File: src/rtl/vga_pkg.sv
// Shared types and default 640x480@60 timing for the VGA sync generator.
package vga_pkg;

    typedef enum logic [1:0] {
        SYNC  = 2'd0,
        BACK  = 2'd1,
        DISP  = 2'd2,
        FRONT = 2'd3
    } phase_t;

    localparam int CNT_W = 10;

    localparam int DEF_H_SYNC  = 96;
    localparam int DEF_H_BACK  = 48;
    localparam int DEF_H_DISP  = 640;
    localparam int DEF_H_FRONT = 16;
    localparam int DEF_V_SYNC  = 2;
    localparam int DEF_V_BACK  = 29;
    localparam int DEF_V_DISP  = 480;
    localparam int DEF_V_FRONT = 10;

    localparam int H_TOTAL = DEF_H_SYNC + DEF_H_BACK + DEF_H_DISP + DEF_H_FRONT;
    localparam int V_TOTAL = DEF_V_SYNC + DEF_V_BACK + DEF_V_DISP + DEF_V_FRONT;

    function automatic phase_t next_phase(input phase_t p);
        phase_t n;
        case (p)
            SYNC:    n = BACK;
            BACK:    n = DISP;
            DISP:    n = FRONT;
            FRONT:   n = SYNC;
            default: n = SYNC;
        endcase
        return n;
    endfunction

endpackage

File: src/rtl/vga_axis_counter.sv
// One sync axis: walks SYNC/BACK/DISP/FRONT with a per-phase counter, stepping on adv.
// The next-state values are exported so the top can register outputs with no added latency.
module vga_axis_counter
    import vga_pkg::*;
#(
    parameter int P_SYNC  = 1,
    parameter int P_BACK  = 1,
    parameter int P_DISP  = 1,
    parameter int P_FRONT = 1
) (
    input  logic             clock,
    input  logic             reset,
    input  logic             adv,
    output phase_t           phase,
    output logic [CNT_W-1:0] count,
    output logic             wrap,
    output phase_t           phase_nxt,
    output logic [CNT_W-1:0] count_nxt
);

    localparam logic [CNT_W-1:0] LAST_SYNC  = CNT_W'(P_SYNC - 1);
    localparam logic [CNT_W-1:0] LAST_BACK  = CNT_W'(P_BACK - 1);
    localparam logic [CNT_W-1:0] LAST_DISP  = CNT_W'(P_DISP - 1);
    localparam logic [CNT_W-1:0] LAST_FRONT = CNT_W'(P_FRONT - 1);

    phase_t           phase_r;
    logic [CNT_W-1:0] count_r;
    logic [CNT_W-1:0] last_s;
    logic             at_last_s;

    // Next-state decode: clear and move on at the last count of a phase.
    always_comb begin
        last_s = LAST_FRONT;
        case (phase_r)
            SYNC:    last_s = LAST_SYNC;
            BACK:    last_s = LAST_BACK;
            DISP:    last_s = LAST_DISP;
            FRONT:   last_s = LAST_FRONT;
            default: last_s = LAST_FRONT;
        endcase
        at_last_s = (count_r == last_s);
        wrap      = adv && at_last_s && (phase_r == FRONT);
        if (adv && at_last_s) begin
            phase_nxt = next_phase(phase_r);
            count_nxt = {CNT_W{1'b0}};
        end else if (adv) begin
            phase_nxt = phase_r;
            count_nxt = count_r + {{(CNT_W-1){1'b0}}, 1'b1};
        end else begin
            phase_nxt = phase_r;
            count_nxt = count_r;
        end
    end

    // Phase and counter state.
    always_ff @(posedge clock) begin
        if (reset) begin
            phase_r <= SYNC;
            count_r <= {CNT_W{1'b0}};
        end else begin
            phase_r <= phase_nxt;
            count_r <= count_nxt;
        end
    end

    assign phase = phase_r;
    assign count = count_r;

endmodule

File: src/rtl/vga_timing.sv
// 640x480@60 VGA sync generator at one pixel per two 50 MHz clocks.
// Outputs are registered from the axes' next state, so they track the state with no lag.
module vga_timing
    import vga_pkg::*;
#(
    parameter int H_SYNC  = DEF_H_SYNC,
    parameter int H_BACK  = DEF_H_BACK,
    parameter int H_DISP  = DEF_H_DISP,
    parameter int H_FRONT = DEF_H_FRONT,
    parameter int V_SYNC  = DEF_V_SYNC,
    parameter int V_BACK  = DEF_V_BACK,
    parameter int V_DISP  = DEF_V_DISP,
    parameter int V_FRONT = DEF_V_FRONT
) (
    input  logic       clock,
    input  logic       reset,
    output logic       hs,
    output logic       vs,
    output logic       blank,
    output logic [8:0] row,
    output logic [9:0] col,
    output logic       frame_end
);

    logic             pe_r;
    phase_t           h_phase, h_phase_nxt, v_phase, v_phase_nxt;
    logic [CNT_W-1:0] h_count, h_count_nxt, v_count, v_count_nxt;
    logic             h_wrap, v_wrap;
    logic             disp_s, front_entry_s;
    logic             hs_r, vs_r, blank_r, frame_end_r;
    logic [8:0]       row_r;
    logic [9:0]       col_r;
    logic             unused_s;

    // Pixel enable: low on the first clock after reset, then alternating.
    always_ff @(posedge clock) begin
        if (reset) begin
            pe_r <= 1'b0;
        end else begin
            pe_r <= ~pe_r;
        end
    end

    vga_axis_counter #(
        .P_SYNC (H_SYNC),
        .P_BACK (H_BACK),
        .P_DISP (H_DISP),
        .P_FRONT(H_FRONT)
    ) u_h_axis (
        .clock    (clock),
        .reset    (reset),
        .adv      (pe_r),
        .phase    (h_phase),
        .count    (h_count),
        .wrap     (h_wrap),
        .phase_nxt(h_phase_nxt),
        .count_nxt(h_count_nxt)
    );

    vga_axis_counter #(
        .P_SYNC (V_SYNC),
        .P_BACK (V_BACK),
        .P_DISP (V_DISP),
        .P_FRONT(V_FRONT)
    ) u_v_axis (
        .clock    (clock),
        .reset    (reset),
        .adv      (h_wrap),
        .phase    (v_phase),
        .count    (v_count),
        .wrap     (v_wrap),
        .phase_nxt(v_phase_nxt),
        .count_nxt(v_count_nxt)
    );

    // Visible-region and front-porch-entry decode from the upcoming axis state.
    always_comb begin
        disp_s        = (h_phase_nxt == DISP) && (v_phase_nxt == DISP);
        front_entry_s = (v_phase_nxt == FRONT) && (v_phase != FRONT);
    end

    // Output registers; a reset mid-frame also swallows any pending frame_end.
    always_ff @(posedge clock) begin
        if (reset) begin
            hs_r        <= 1'b0;
            vs_r        <= 1'b0;
            blank_r     <= 1'b1;
            row_r       <= 9'd0;
            col_r       <= 10'd0;
            frame_end_r <= 1'b0;
        end else begin
            hs_r        <= (h_phase_nxt != SYNC);
            vs_r        <= (v_phase_nxt != SYNC);
            blank_r     <= ~disp_s;
            row_r       <= disp_s ? v_count_nxt[8:0] : 9'd0;
            col_r       <= disp_s ? h_count_nxt : 10'd0;
            frame_end_r <= front_entry_s;
        end
    end

    assign hs        = hs_r;
    assign vs        = vs_r;
    assign blank     = blank_r;
    assign row       = row_r;
    assign col       = col_r;
    assign frame_end = frame_end_r;

    // Axis outputs this top has no use for.
    assign unused_s = ^{h_phase, h_count, v_count, v_count_nxt[CNT_W-1:9], v_wrap};

endmodule

File: config.mk
export PLATFORM = ihp-sg13g2
export DESIGN_NAME = vga_timing
export DESIGN_NICKNAME = d
export VERILOG_FILES = /design/src/rtl/vga_pkg.sv /design/src/rtl/vga_axis_counter.sv /design/src/rtl/vga_timing.sv
export SDC_FILE = /design/constraint.sdc
export NUM_CORES = 1
export LEC_CHECK = 0
export BUFFER_PORTS_ARGS = -buffer_cell sg13g2_buf_2
export CAP_MARGIN = 20
export CELL_PAD_IN_SITES_DETAIL_PLACEMENT = 1
export CELL_PAD_IN_SITES_GLOBAL_PLACEMENT = 2
export CORE_MARGIN = 20
export CORE_UTILIZATION = 44
export CTS_CLUSTER_DIAMETER = 120
export CTS_CLUSTER_SIZE = 4
export DETAILED_ROUTE_END_ITERATION = 8
export PLACE_DENSITY = 0.88
export SLEW_MARGIN = 15
export SYNTH_ARGS = -nofsm -noshare
export SYNTH_HDL_FRONTEND = slang
export SYNTH_HIERARCHICAL = 1
export SYNTH_SLANG_ARGS = --single-unit
File: constraint.sdc
create_clock -name clock -period 3.1 [get_ports clock]
set_input_delay 0 -clock clock [delete_from_list [all_inputs] [get_ports clock]]
set_output_delay 0 -clock clock [all_outputs]
set_load 0.005 [all_outputs]
# After elaboration in Yosys (flattened, before gate mapping)
# Cells that the tools add are included.
[totals]
reg_bits = 48
inputBits = 2
out_inout_bits = 23
elab_cells = 49
[classes]
add_sub_neg = 2
eq_ne = 12
muxes = 10
bitwise = 2
reduce_logical = 11
[op_table]
columns = ["op", "count"]
rows = [
  ["10-bit one-hot mux with 4 select lines", 2],
  ["10-bit by 1-bit adder with 10-bit output (second input constant)", 2],
  ["10-bit equality test", 2],
  ["10-bit 2-to-1 mux", 2],
  ["9-bit 2-to-1 mux", 2],
  ["2-bit one-hot mux with 4 select lines", 2],
  ["2-bit equality test (second input constant)", 7],
  ["1-bit logical AND", 5],
  ["2-bit by 1-bit equality test with 1-bit output (second input constant)", 2],
  ["2-bit zero test", 2],
  ["2-bit 2-to-1 mux", 2],
  ["2-bit nonzero test", 2],
  ["2-bit OR reduction", 2],
  ["2-bit inequality test (second input constant)", 1],
  ["1-bit NOT", 2],
]

# Depth between registers and ports, before layout
# Gate-level depths: netlist of run 1.
[depth]
word_depth = 11
depth_mapped = 12
mapped_depth_nobuf = 10

# Modules after synthesis
# The synthesis of run 1 kept the hierarchy.
[modules_own_cells]
columns = ["mod", "instances", "cells_per_inst", "area_each_um2", "seq_area_each_um2"]
rows = [
  ["vga_timing", 1, 79, 1874.3, 1175.7],
  ["vga_axis_counter at u_v_axis", 1, 91, 1435.2, 587.9],
  ["vga_axis_counter at u_h_axis", 1, 76, 1313.6, 587.9],
]

# Worst setup path before layout of run 1
# No wires, ideal clock.
[synth_timing]
kind = "register to register"
from = "reg pe_r"
to = "reg col_r[0] (netlist: col[0])"
setup_time_ps = 136
arrival_ps = 1805
required_time_ps = 2964
slack_ps = 1159
path_stages_with_launch = 12
n_path_buf = 2
synth_period_minus_slack_ps = 1941
cell_sequence = "dfrbpq_1 -> and4_1 -> buf_8 -> nand4_1 -> nor3_1 -> nand2b_1 -> nor4_2 -> nand4_1 -> xnor2_1 -> nand2b_2 -> buf_4 -> nor4_2"
[synth_between]
elab_chain_len = 8
word_cells_on_any_way = 12
classes_between = "eq/ne (2); mux (4); bitwise (1); reduce/logical (5)"
[synth_lines]
columns = ["element", "line_no", "text"]
rows = [
  ["from (decl)", "vga_timing.sv:25", "logic pe_r;"],
  ["from (signal assigned)", "vga_timing.sv:40", "pe_r <= ~pe_r;"],
  ["1-bit logical AND (2 in series)", "vga_axis_counter.sv:42", "wrap = adv && at_last_s && (phase_r == FRONT);"],
  ["net h_wrap", "vga_timing.sv:28", "logic h_wrap, v_wrap;"],
  ["1-bit logical AND", "n/a", ""],
  ["2-bit 2-to-1 mux", "vga_axis_counter.sv:43", "if (adv && at_last_s) begin"],
  ["net v_phase_nxt[0]", "vga_timing.sv:26", "phase_t h_phase, h_phase_nxt, v_phase, v_phase_nxt;"],
  ["2-bit equality test", "vga_timing.sv:78", "disp_s = (h_phase_nxt == DISP) && (v_phase_nxt == DISP);"],
  ["1-bit logical AND", "vga_timing.sv:78", ""],
  ["1-bit NOT (no line)", "n/a", ""],
  ["2-bit OR reduction (no line)", "n/a", ""],
  ["to (signal assigned)", "vga_timing.sv:96", "col_r <= disp_s ? h_count_nxt : 10'd0;"],
  ["to (decl)", "vga_timing.sv:32", "logic [9:0] col_r;"],
]
# The timed path passes the listed nets, and every way through them passes these cells.
# A chain may end at the register's enable or synchronous reset.

# Worst setup path after layout of run 1
[layout_timing]
from = "reg u_h_axis.count_r[4] (netlist: u_h_axis/count[4])"
to = "reg row_r[3] (netlist: row[3])"
[layout_between]
elab_chain_len = 9
word_cells_on_any_way = 13
classes_between = "eq/ne (3); mux (4); bitwise (1); reduce/logical (5)"
[layout_lines]
columns = ["element", "line_no", "text"]
rows = [
  ["from (decl)", "vga_axis_counter.sv:27", "logic [CNT_W-1:0] count_r;"],
  ["from (signal assigned)", "vga_axis_counter.sv:59", "count_r <= {CNT_W{1'b0}};"],
  ["from (signal assigned)", "vga_axis_counter.sv:62", "count_r <= count_nxt;"],
  ["10-bit equality test", "vga_axis_counter.sv:41", "at_last_s = (count_r == last_s);"],
  ["1-bit logical AND (2 in series)", "vga_axis_counter.sv:42", ""],
  ["net h_wrap", "vga_timing.sv:28", ""],
  ["1-bit logical AND", "n/a", ""],
  ["2-bit 2-to-1 mux", "vga_axis_counter.sv:43", ""],
  ["net v_phase_nxt[1]", "vga_timing.sv:26", ""],
  ["2-bit equality test", "vga_timing.sv:78", ""],
  ["1-bit logical AND", "vga_timing.sv:78", ""],
  ["1-bit NOT (no line)", "n/a", ""],
  ["2-bit OR reduction (no line)", "n/a", ""],
  ["to (signal assigned)", "vga_timing.sv:95", "row_r <= disp_s ? v_count_nxt[8:0] : 9'd0;"],
  ["to (decl)", "vga_timing.sv:31", "logic [8:0] row_r;"],
]
# The timed path passes the listed nets, and every way through them passes these cells.

==> results.yml, run 1 <==
power:
  power.ir.vdd_worst_mv: 1.93
  leakage_uw: 0.293
  power.density_nw_per_um2: 212
  total_power_uw: 1100
cells_and_area:
  instances_no_fill: 326
  post_layout_net_count: 330
  layout_common_cells: "dfrbpq_1 (48), tiehi (48), nor2_1 (26)"
  drive_above_1_share_pct: 17.8
  area_delta_synth_final_pct: 12.2
  number_of_inserted_diodes: 0
die:
  fp.coreArea_um2: 10000
  die_area_um2: 20300
  initial_utilization_pct: 45.9
  chipHeight_um: 142
  chipWidth_um: 142
  io_pins: 25
  tap_cells: 0
  floorplan.rows: 26
place:
  buffer_ports.inserted: 24
  dp_hpwl_um: 5430
  place_inst: 317
  place_congestion: 0.468
  placement.setup.worst_slack_ns: 0.761
sta:
  finalHoldViolations: 0
  drv_fanout: 0
  worst_slew_pin_slew_ns: 0.335
  finalClockSkew_ns: 0.0104
  setup-tns-final_ns: 0
  rsz0062_at_grt: "false"
  slew_viol_final: 0
  report.final.setup_viol: 0
  final_period_utilization_pct: 76.7
  slew_headroom_pct: 86.6
  hold_ws_ns: 0.0360
  max_clock_freq_ghz: 0.421
  final.min_clock_period_ns: 2.38
  final.setup.worst_slack_ns: 0.722
worst_setup_path:
  rr_startpoint: "u_h_axis/count[4]"
  reg_to_reg_end: "row[3]"
  critPathArrivalTime_ns: 2.47
  criticalPathCategory: "reg2reg"
  critPathRequiredTime_ns: 3.19
  rr_worst_depth: 10
  setup.worst_path.end_class: "flop"
  regToRegSetupSlack_ns: 0.72
  critical_path.startpoint_type: "flop"
  timing.critical_path.fanout_max: 8
run:
  drv_cap: 0
hold_path:
  hold_class: "in2reg"
  min_delay_worst_endpoint: "u_v_axis/phase[0]"
  hold_path.startpoint: "reset"
  hold-path-cell-count: 3
global_routing:
  grt_pass1_wl_um: 11200
  grt_antenna_before_repair: 0
  maximum_number_of_pins_on_one_net_before_global_route_repair: 9
  grt_use_total_pct: 5.00
  vias_in_the_first_global_route: 1982
  grt_overflow: 0
routing:
  route.detailed.vias_per_inst: 5.34
  drtIter0Drc: 54
  first_pass_iters: 4
  routed-via-count: 1742
  routed_wire_length_per_instance_um: 21.1
  wirelength_um: 6860
  drcViolationCount: 0
  route.antenna.remaining_nets: 0
synth:
  synth_area_per_cell_um2: 18.8
  synthesis.area_um2: 4620
  synthCells: 245
  ys.warnings.count: 5
clocking:
  hold_buffers: 0
  clock-root-buffer: "buf_4"
  clock_tree.buffer_depth: 2
  post_cts_resized: 0
  tritoncts: "done"
  post_cts.repair.setup_buffers: 0
  path_clk_slew_ns: 0.05
  cts_made_buffers: 9
  insertion_delay_ns: 0.24
  number_of_clock_sinks: 48
  cts.htree.levels: 3
outcome:
  run_status: "finished clean"
registers in the layout, indices dropped and copies added, names as in the netlist:
name / count
u_v_axis/count: 10
u_v_axis/phase: 2
frame_end: 1
u_h_axis/count: 10
vs: 1
hs: 1
col: 10
pe_r: 1
blank: 1
row: 9
u_h_axis/phase: 2
final cells by class:
| type | count | area, um^2 |
|---|---|---|
| inverter | 23 | 125 |
| tie | 48 | 348 |
| clock buffer | 9 | 131 |
| timing repair buffer | 41 | 341 |
| multi-input combinational | 157 | 1880 |
| sequential | 48 | 2350 |
| fill | 680 | 4870 |
critical path, stage by stage (launching register included):
cell and delay, ns:
dfrbpq_1 0.24, nor4_1 0.19, nand4_1 0.19, nor3_1 0.32
nand2b_1 0.13, nor4_2 0.21, nand4_1 0.23, xnor2_1 0.20
nand2b_2 0.15, buf_1 0.22, nor4_2 0.15
stage by stage:
| step | util (%) | instance area (um^2) |
|---|---|---|
| 2_1_floorplan | - | 4940 |
| 3_3_place_gp | 50.2 | 5050 |
| 3_5_place_dp | 50.2 | 5050 |
| 4_1_cts | 51.5 | 5180 |
| 5_1_grt | 51.5 | 5180 |
| 6_report | 51.5 | 5180 |
routing by layer:
metal | track usage, % | routed length (um) | vias up
Metal1 | - | - | 975
Metal2 | 11.8 | 3490 | 765
Metal3 | 8.54 | 3360 | 2
Metal4 | 0 | 15 | 0
Metal5 | 0 | 0 | -
where the power goes:
group          internal, uW  switching [uW]
registers               836            2.09
clock network           107             130
logic                  5.15            16.1
worst max path at each step:
stage	endpoint	from	cells after the start
final	row[3]	u_h_axis/count[4]	10
after global routing	col[5]	u_h_axis/count[4]	10
after CTS	row[2]	u_h_axis/count[4]	10
after detailed placement	col[5]	u_h_axis/count[4]	10
after global placement	row[3]	u_h_axis/count[4]	10
after floorplan	col[0]	pe_r	11
Power figures use the tool's default switching activity.
==> run 2, diff against run 1 <==
- CORE_UTILIZATION: 44 -> 41
- PLACE_DENSITY: 0.88 -> 0.83
- clock period: 3.1 -> 2.43 ns (I/O delays scaled with it)
==> results.yml, run 2 (synthesis gave the netlist of run 1 again) <==
outcome:
  run_status: "finished clean"
sta:
  drv_fanout: 0
  finalHoldViolations: 0
  slew_headroom_pct: 88.4
  final.min_clock_period_ns: 2.19
  max_clock_freq_ghz: 0.457
  finalClockSkew_ns: 0.00786
  final_period_utilization_pct: 90.0
  worst_slew_pin_slew_ns: 0.292
  hold_ws_ns: 0.294
  report.final.setup_viol: 0
  setup-tns-final_ns: 0
  rsz0062_at_grt: "false"
  slew_viol_final: 0
routing:
  route.detailed.vias_per_inst: 5.51
  drcViolationCount: 0
  detailroute.wirelength.metal3_um: 3510
  route.antenna.remaining_nets: 0
  first_pass_iters: 4
  routed-via-count: 1808
  wirelength_um: 7380
  detailroute.wirelength.metal4_um: 45
  route.layer.metal2.wl_um: 3820
  drtIter0Drc: 72
  routed_wire_length_per_instance_um: 22.5
cells_and_area:
  area_delta_synth_final_pct: 12.7
  final_area_um2: 5200
  instances_no_fill: 328
  drive_above_1_share_pct: 17.7
  multi_input_comb_area_um2: 1880
  fillCellCount: 725
  final-seq-area_um2: 2350
  number_of_inserted_diodes: 0
  layout_common_cells: "dfrbpq_1 (48), tiehi (48), nor2_1 (26)"
  post_layout_net_count: 332
worst_setup_path:
  rr_startpoint: "u_h_axis/count[4]"
  critPathRequiredTime_ns: 2.51
  regToRegSetupSlack_ns: 0.24
  reg_to_reg_end: "col[9]"
  critical_path.startpoint_type: "flop"
  rr_worst_depth: 10
  setup.worst_path.end_class: "flop"
  critPathArrivalTime_ns: 2.26
  timing.critical_path.fanout_max: 8
  criticalPathCategory: "reg2reg"
clocking:
  clock_tree.buffer_depth: 2
  cts_made_buffers: 9
  insertion_delay_ns: 0.23
  tritoncts: "done"
  cts.htree.levels: 3
  clock-root-buffer: "buf_4"
  post_cts.repair.setup_buffers: 0
  post_cts_resized: 0
  path_clk_slew_ns: 0.05
  hold_buffers: 1
  number_of_clock_sinks: 48
hold_path:
  hold_path.startpoint: "reset"
  hold_class: "in2reg"
  hold-path-cell-count: 3
  min_delay_worst_endpoint: "u_h_axis/phase[1]"
power:
  power.density_nw_per_um2: 269
  power.ir.vdd_worst_mv: 5.05
  leakage_uw: 0.340
global_routing:
  maximum_number_of_pins_on_one_net_before_global_route_repair: 9
  vias_in_the_first_global_route: 1999
  grt_pass1_wl_um: 11700
  grt_use_total_pct: 4.85
  grt_antenna_before_repair: 0
  grt_overflow: 0
die:
  floorplan.rows: 27
  chipWidth_um: 146
  initial_utilization_pct: 42.8
  tap_cells: 0
  die_area_um2: 21300
  io_pins: 25
  chipHeight_um: 146
  fp.coreArea_um2: 10800
run:
  drv_cap: 0
place:
  place_congestion: 0.479
  dp_hpwl_um: 5940
  placed_cell_area_um2: 5050
  place_inst: 318
  buffer_ports.inserted: 24
[run 2: power by group]
group | internal (uW) | total [uW] | switching (uW)
logic | 7.42 | 29.0 | 21.6
registers | 1070 | 1070 | 2.75
clock network | 136 | 301 | 164
[run 2: how the worst max path moves through the flow]
stage                                 start  endpoint  slack (ns)  depth (start not counted)
after CTS                 u_h_axis/count[4]    col[9]        0.25                         10
after detailed placement  u_h_axis/count[4]    col[7]        0.28                         10
after global routing      u_h_axis/count[4]    col[7]        0.09                         10
final                     u_h_axis/count[4]    col[9]        0.24                         10
after global placement    u_h_axis/count[4]    row[7]        0.38                         10
after floorplan                        pe_r    col[0]        0.50                         11
[run 2: critical path, cell delays in order, from the launching register on]
cell and delay (ns):
dfrbpq_1 0.24, nor4_1 0.19, nand4_1 0.20, nor3_1 0.16, nand2b_1 0.10, nor4_2 0.19
nand4_1 0.22, xnor2_1 0.20, nand2b_2 0.16, buf_1 0.22, nor4_2 0.15
[run 2: final cells by class]
class	instances	area share (%)
flip-flops and latches	48	45.2
tie cells	48	6.70
inverters	23	2.41
clock buffers	9	2.51
multi-input cells	157	36.2
repair buffers	43	7.01
[run 2: per-layer routing]
metal | global-route usage, % | up-vias | part of all wire (%)
Metal1 | - | 977 | -
Metal2 | 11.7 | 821 | 52
Metal3 | 8.13 | 10 | 48
Metal4 | 0 | 0 | 0.61
Metal5 | 0 | - | 0
[run 2: through the flow]
step / setup WS [ns] / power [uW] / utilization (%)
2_1_floorplan: 0.497 / 1100 / -
3_3_place_gp: 0.378 / 1110 / 46.9
3_5_place_dp: 0.281 / 1110 / 46.9
4_1_cts: 0.252 / 1410 / 48.3
5_1_grt: 0.0876 / 1440 / 48.3
6_report: 0.243 / 1400 / 48.3
==> run 3, diff against run 2 <==
- clock period: 2.43 -> 2.4 ns (I/O delays scaled with it)
==> results.yml, run 3 (synthesis gave the netlist of run 1 again) <==
worst_setup_path:
  setup.worst_path.end_class: "flop"
  critical_path.startpoint_type: "flop"
  critPathRequiredTime_ns: 2.49
  timing.critical_path.fanout_max: 8
  criticalPathCategory: "reg2reg"
  critPathArrivalTime_ns: 2.27
global_routing:
  grt_overflow: 0
  vias_in_the_first_global_route: 1945
  maximum_number_of_pins_on_one_net_before_global_route_repair: 9
  grt_use_total_pct: 4.87
  grt_antenna_before_repair: 0
  grt_pass1_wl_um: 11700
sta:
  max_clock_freq_ghz: 0.459
  finalClockSkew_ns: 0.00834
  report.final.setup_viol: 0
  finalHoldViolations: 0
  final.min_clock_period_ns: 2.18
  rsz0062_at_grt: "false"
  slew_viol_final: 0
  final.setup.worst_slack_ns: 0.221
  slew_headroom_pct: 88.9
  drv_fanout: 0
  setup-tns-final_ns: 0
  worst_slew_pin_slew_ns: 0.279
  final_period_utilization_pct: 90.8
clocking:
  number_of_clock_sinks: 48
  insertion_delay_ns: 0.23
  clock-root-buffer: "buf_4"
  tritoncts: "done"
  cts.htree.levels: 3
  post_cts.repair.setup_buffers: 0
  cts_made_buffers: 9
  path_clk_slew_ns: 0.05
  clock_tree.buffer_depth: 2
routing:
  routed_wire_length_per_instance_um: 22.2
  drtIter0Drc: 95
  drcViolationCount: 0
  wirelength_um: 7270
  routed-via-count: 1772
  route.detailed.vias_per_inst: 5.40
  route.antenna.remaining_nets: 0
  first_pass_iters: 4
cells_and_area:
  fillCellCount: 729
  multi_input_comb_area_um2: 1880
  layout_common_cells: "dfrbpq_1 (48), tiehi (48), nor2_1 (26)"
  final-seq-area_um2: 2350
  number_of_inserted_diodes: 0
  post_layout_net_count: 332
  drive_above_1_share_pct: 18.0
  area_delta_synth_final_pct: 12.7
place:
  buffer_ports.inserted: 24
  placement.setup.worst_slack_ns: 0.252
  dp_hpwl_um: 5930
  place_congestion: 0.479
outcome:
  run_status: "finished clean"
die:
  initial_utilization_pct: 42.8
  io_pins: 25
  chipHeight_um: 146
  floorplan.rows: 27
  die_area_um2: 21300
  tap_cells: 0
  fp.coreArea_um2: 10800
  chipWidth_um: 146
run:
  drv_cap: 0
power:
  power.density_nw_per_um2: 272
  power.ir.vdd_worst_mv: 2.83
  leakage_uw: 0.340
hold_path:
  hold_class: "in2reg"
run 3: layout make-up:
cell class / count / share of cell area [%]
tie: 48 / 6.69
sequential: 48 / 45.2
clock buffer: 9 / 2.51
inverter: 23 / 2.41
multi-input combinational: 157 / 36.2
timing repair buffer: 43 / 7.04
run 3: repair_timing:
action / in CTS / in global routing
endpoints found under the setup margin: 0 / 1
hold buffers: 1 / 0
hold endpoints to repair: 1 / 0
gates resized for setup: 0 / 1
run 3: critical path, cell delays in order (launching register included):
cell      delay (ns)
dfrbpq_1        0.24
nor4_1          0.18
nand4_1         0.20
nor3_1          0.16
nand2b_1        0.10
nor4_2          0.19
nand4_1         0.23
xnor2_1         0.21
nand2b_2        0.16
buf_1           0.22
nor4_2          0.15
run 3: worst paths after layout:
| path | startpoint | end | slack (ns) | cells after the start |
|---|---|---|---|---|
| worst max-delay path | u_h_axis/count[4] | row[6] | 0.22 | 10 |
| worst min-delay path | reset | u_h_axis/phase[1] | 0.28 | 3 |
| worst max register to register | u_h_axis/count[4] | row[6] | 0.22 | 10 |
| worst min register to register | pe_r | pe_r | 0.33 | 1 |
run 3: metal layers:
layer	GRT usage (%)	wire (um)	vias to the layer above
Metal1	-	-	978
Metal5	0	6	-
Metal2	12.1	3850	779
Metal3	7.89	3380	13
Metal4	0	31	2
run 3: metrics by stage:
| step | power [uW] | instances | hold WS (ns) | cell area [um^2] | util [%] |
|---|---|---|---|---|---|
| final | 1420 | 328 | 0.283 | 5200 | 48.3 |
| after CTS | 1430 | 328 | 0.282 | 5200 | 48.3 |
| after global routing | 1460 | 328 | 0.277 | 5200 | 48.3 |
| after floorplan | 1120 | 290 | 0.0578 | 4940 | - |
| after global placement | 1120 | 318 | 0.172 | 5050 | 46.9 |
| after detailed placement | 1120 | 318 | 0.176 | 5050 | 46.9 |
run 3: power breakdown:
group | switching [uW] | internal [uW]
registers | 2.86 | 1080
logic | 21.5 | 7.50
clock network | 166 | 138
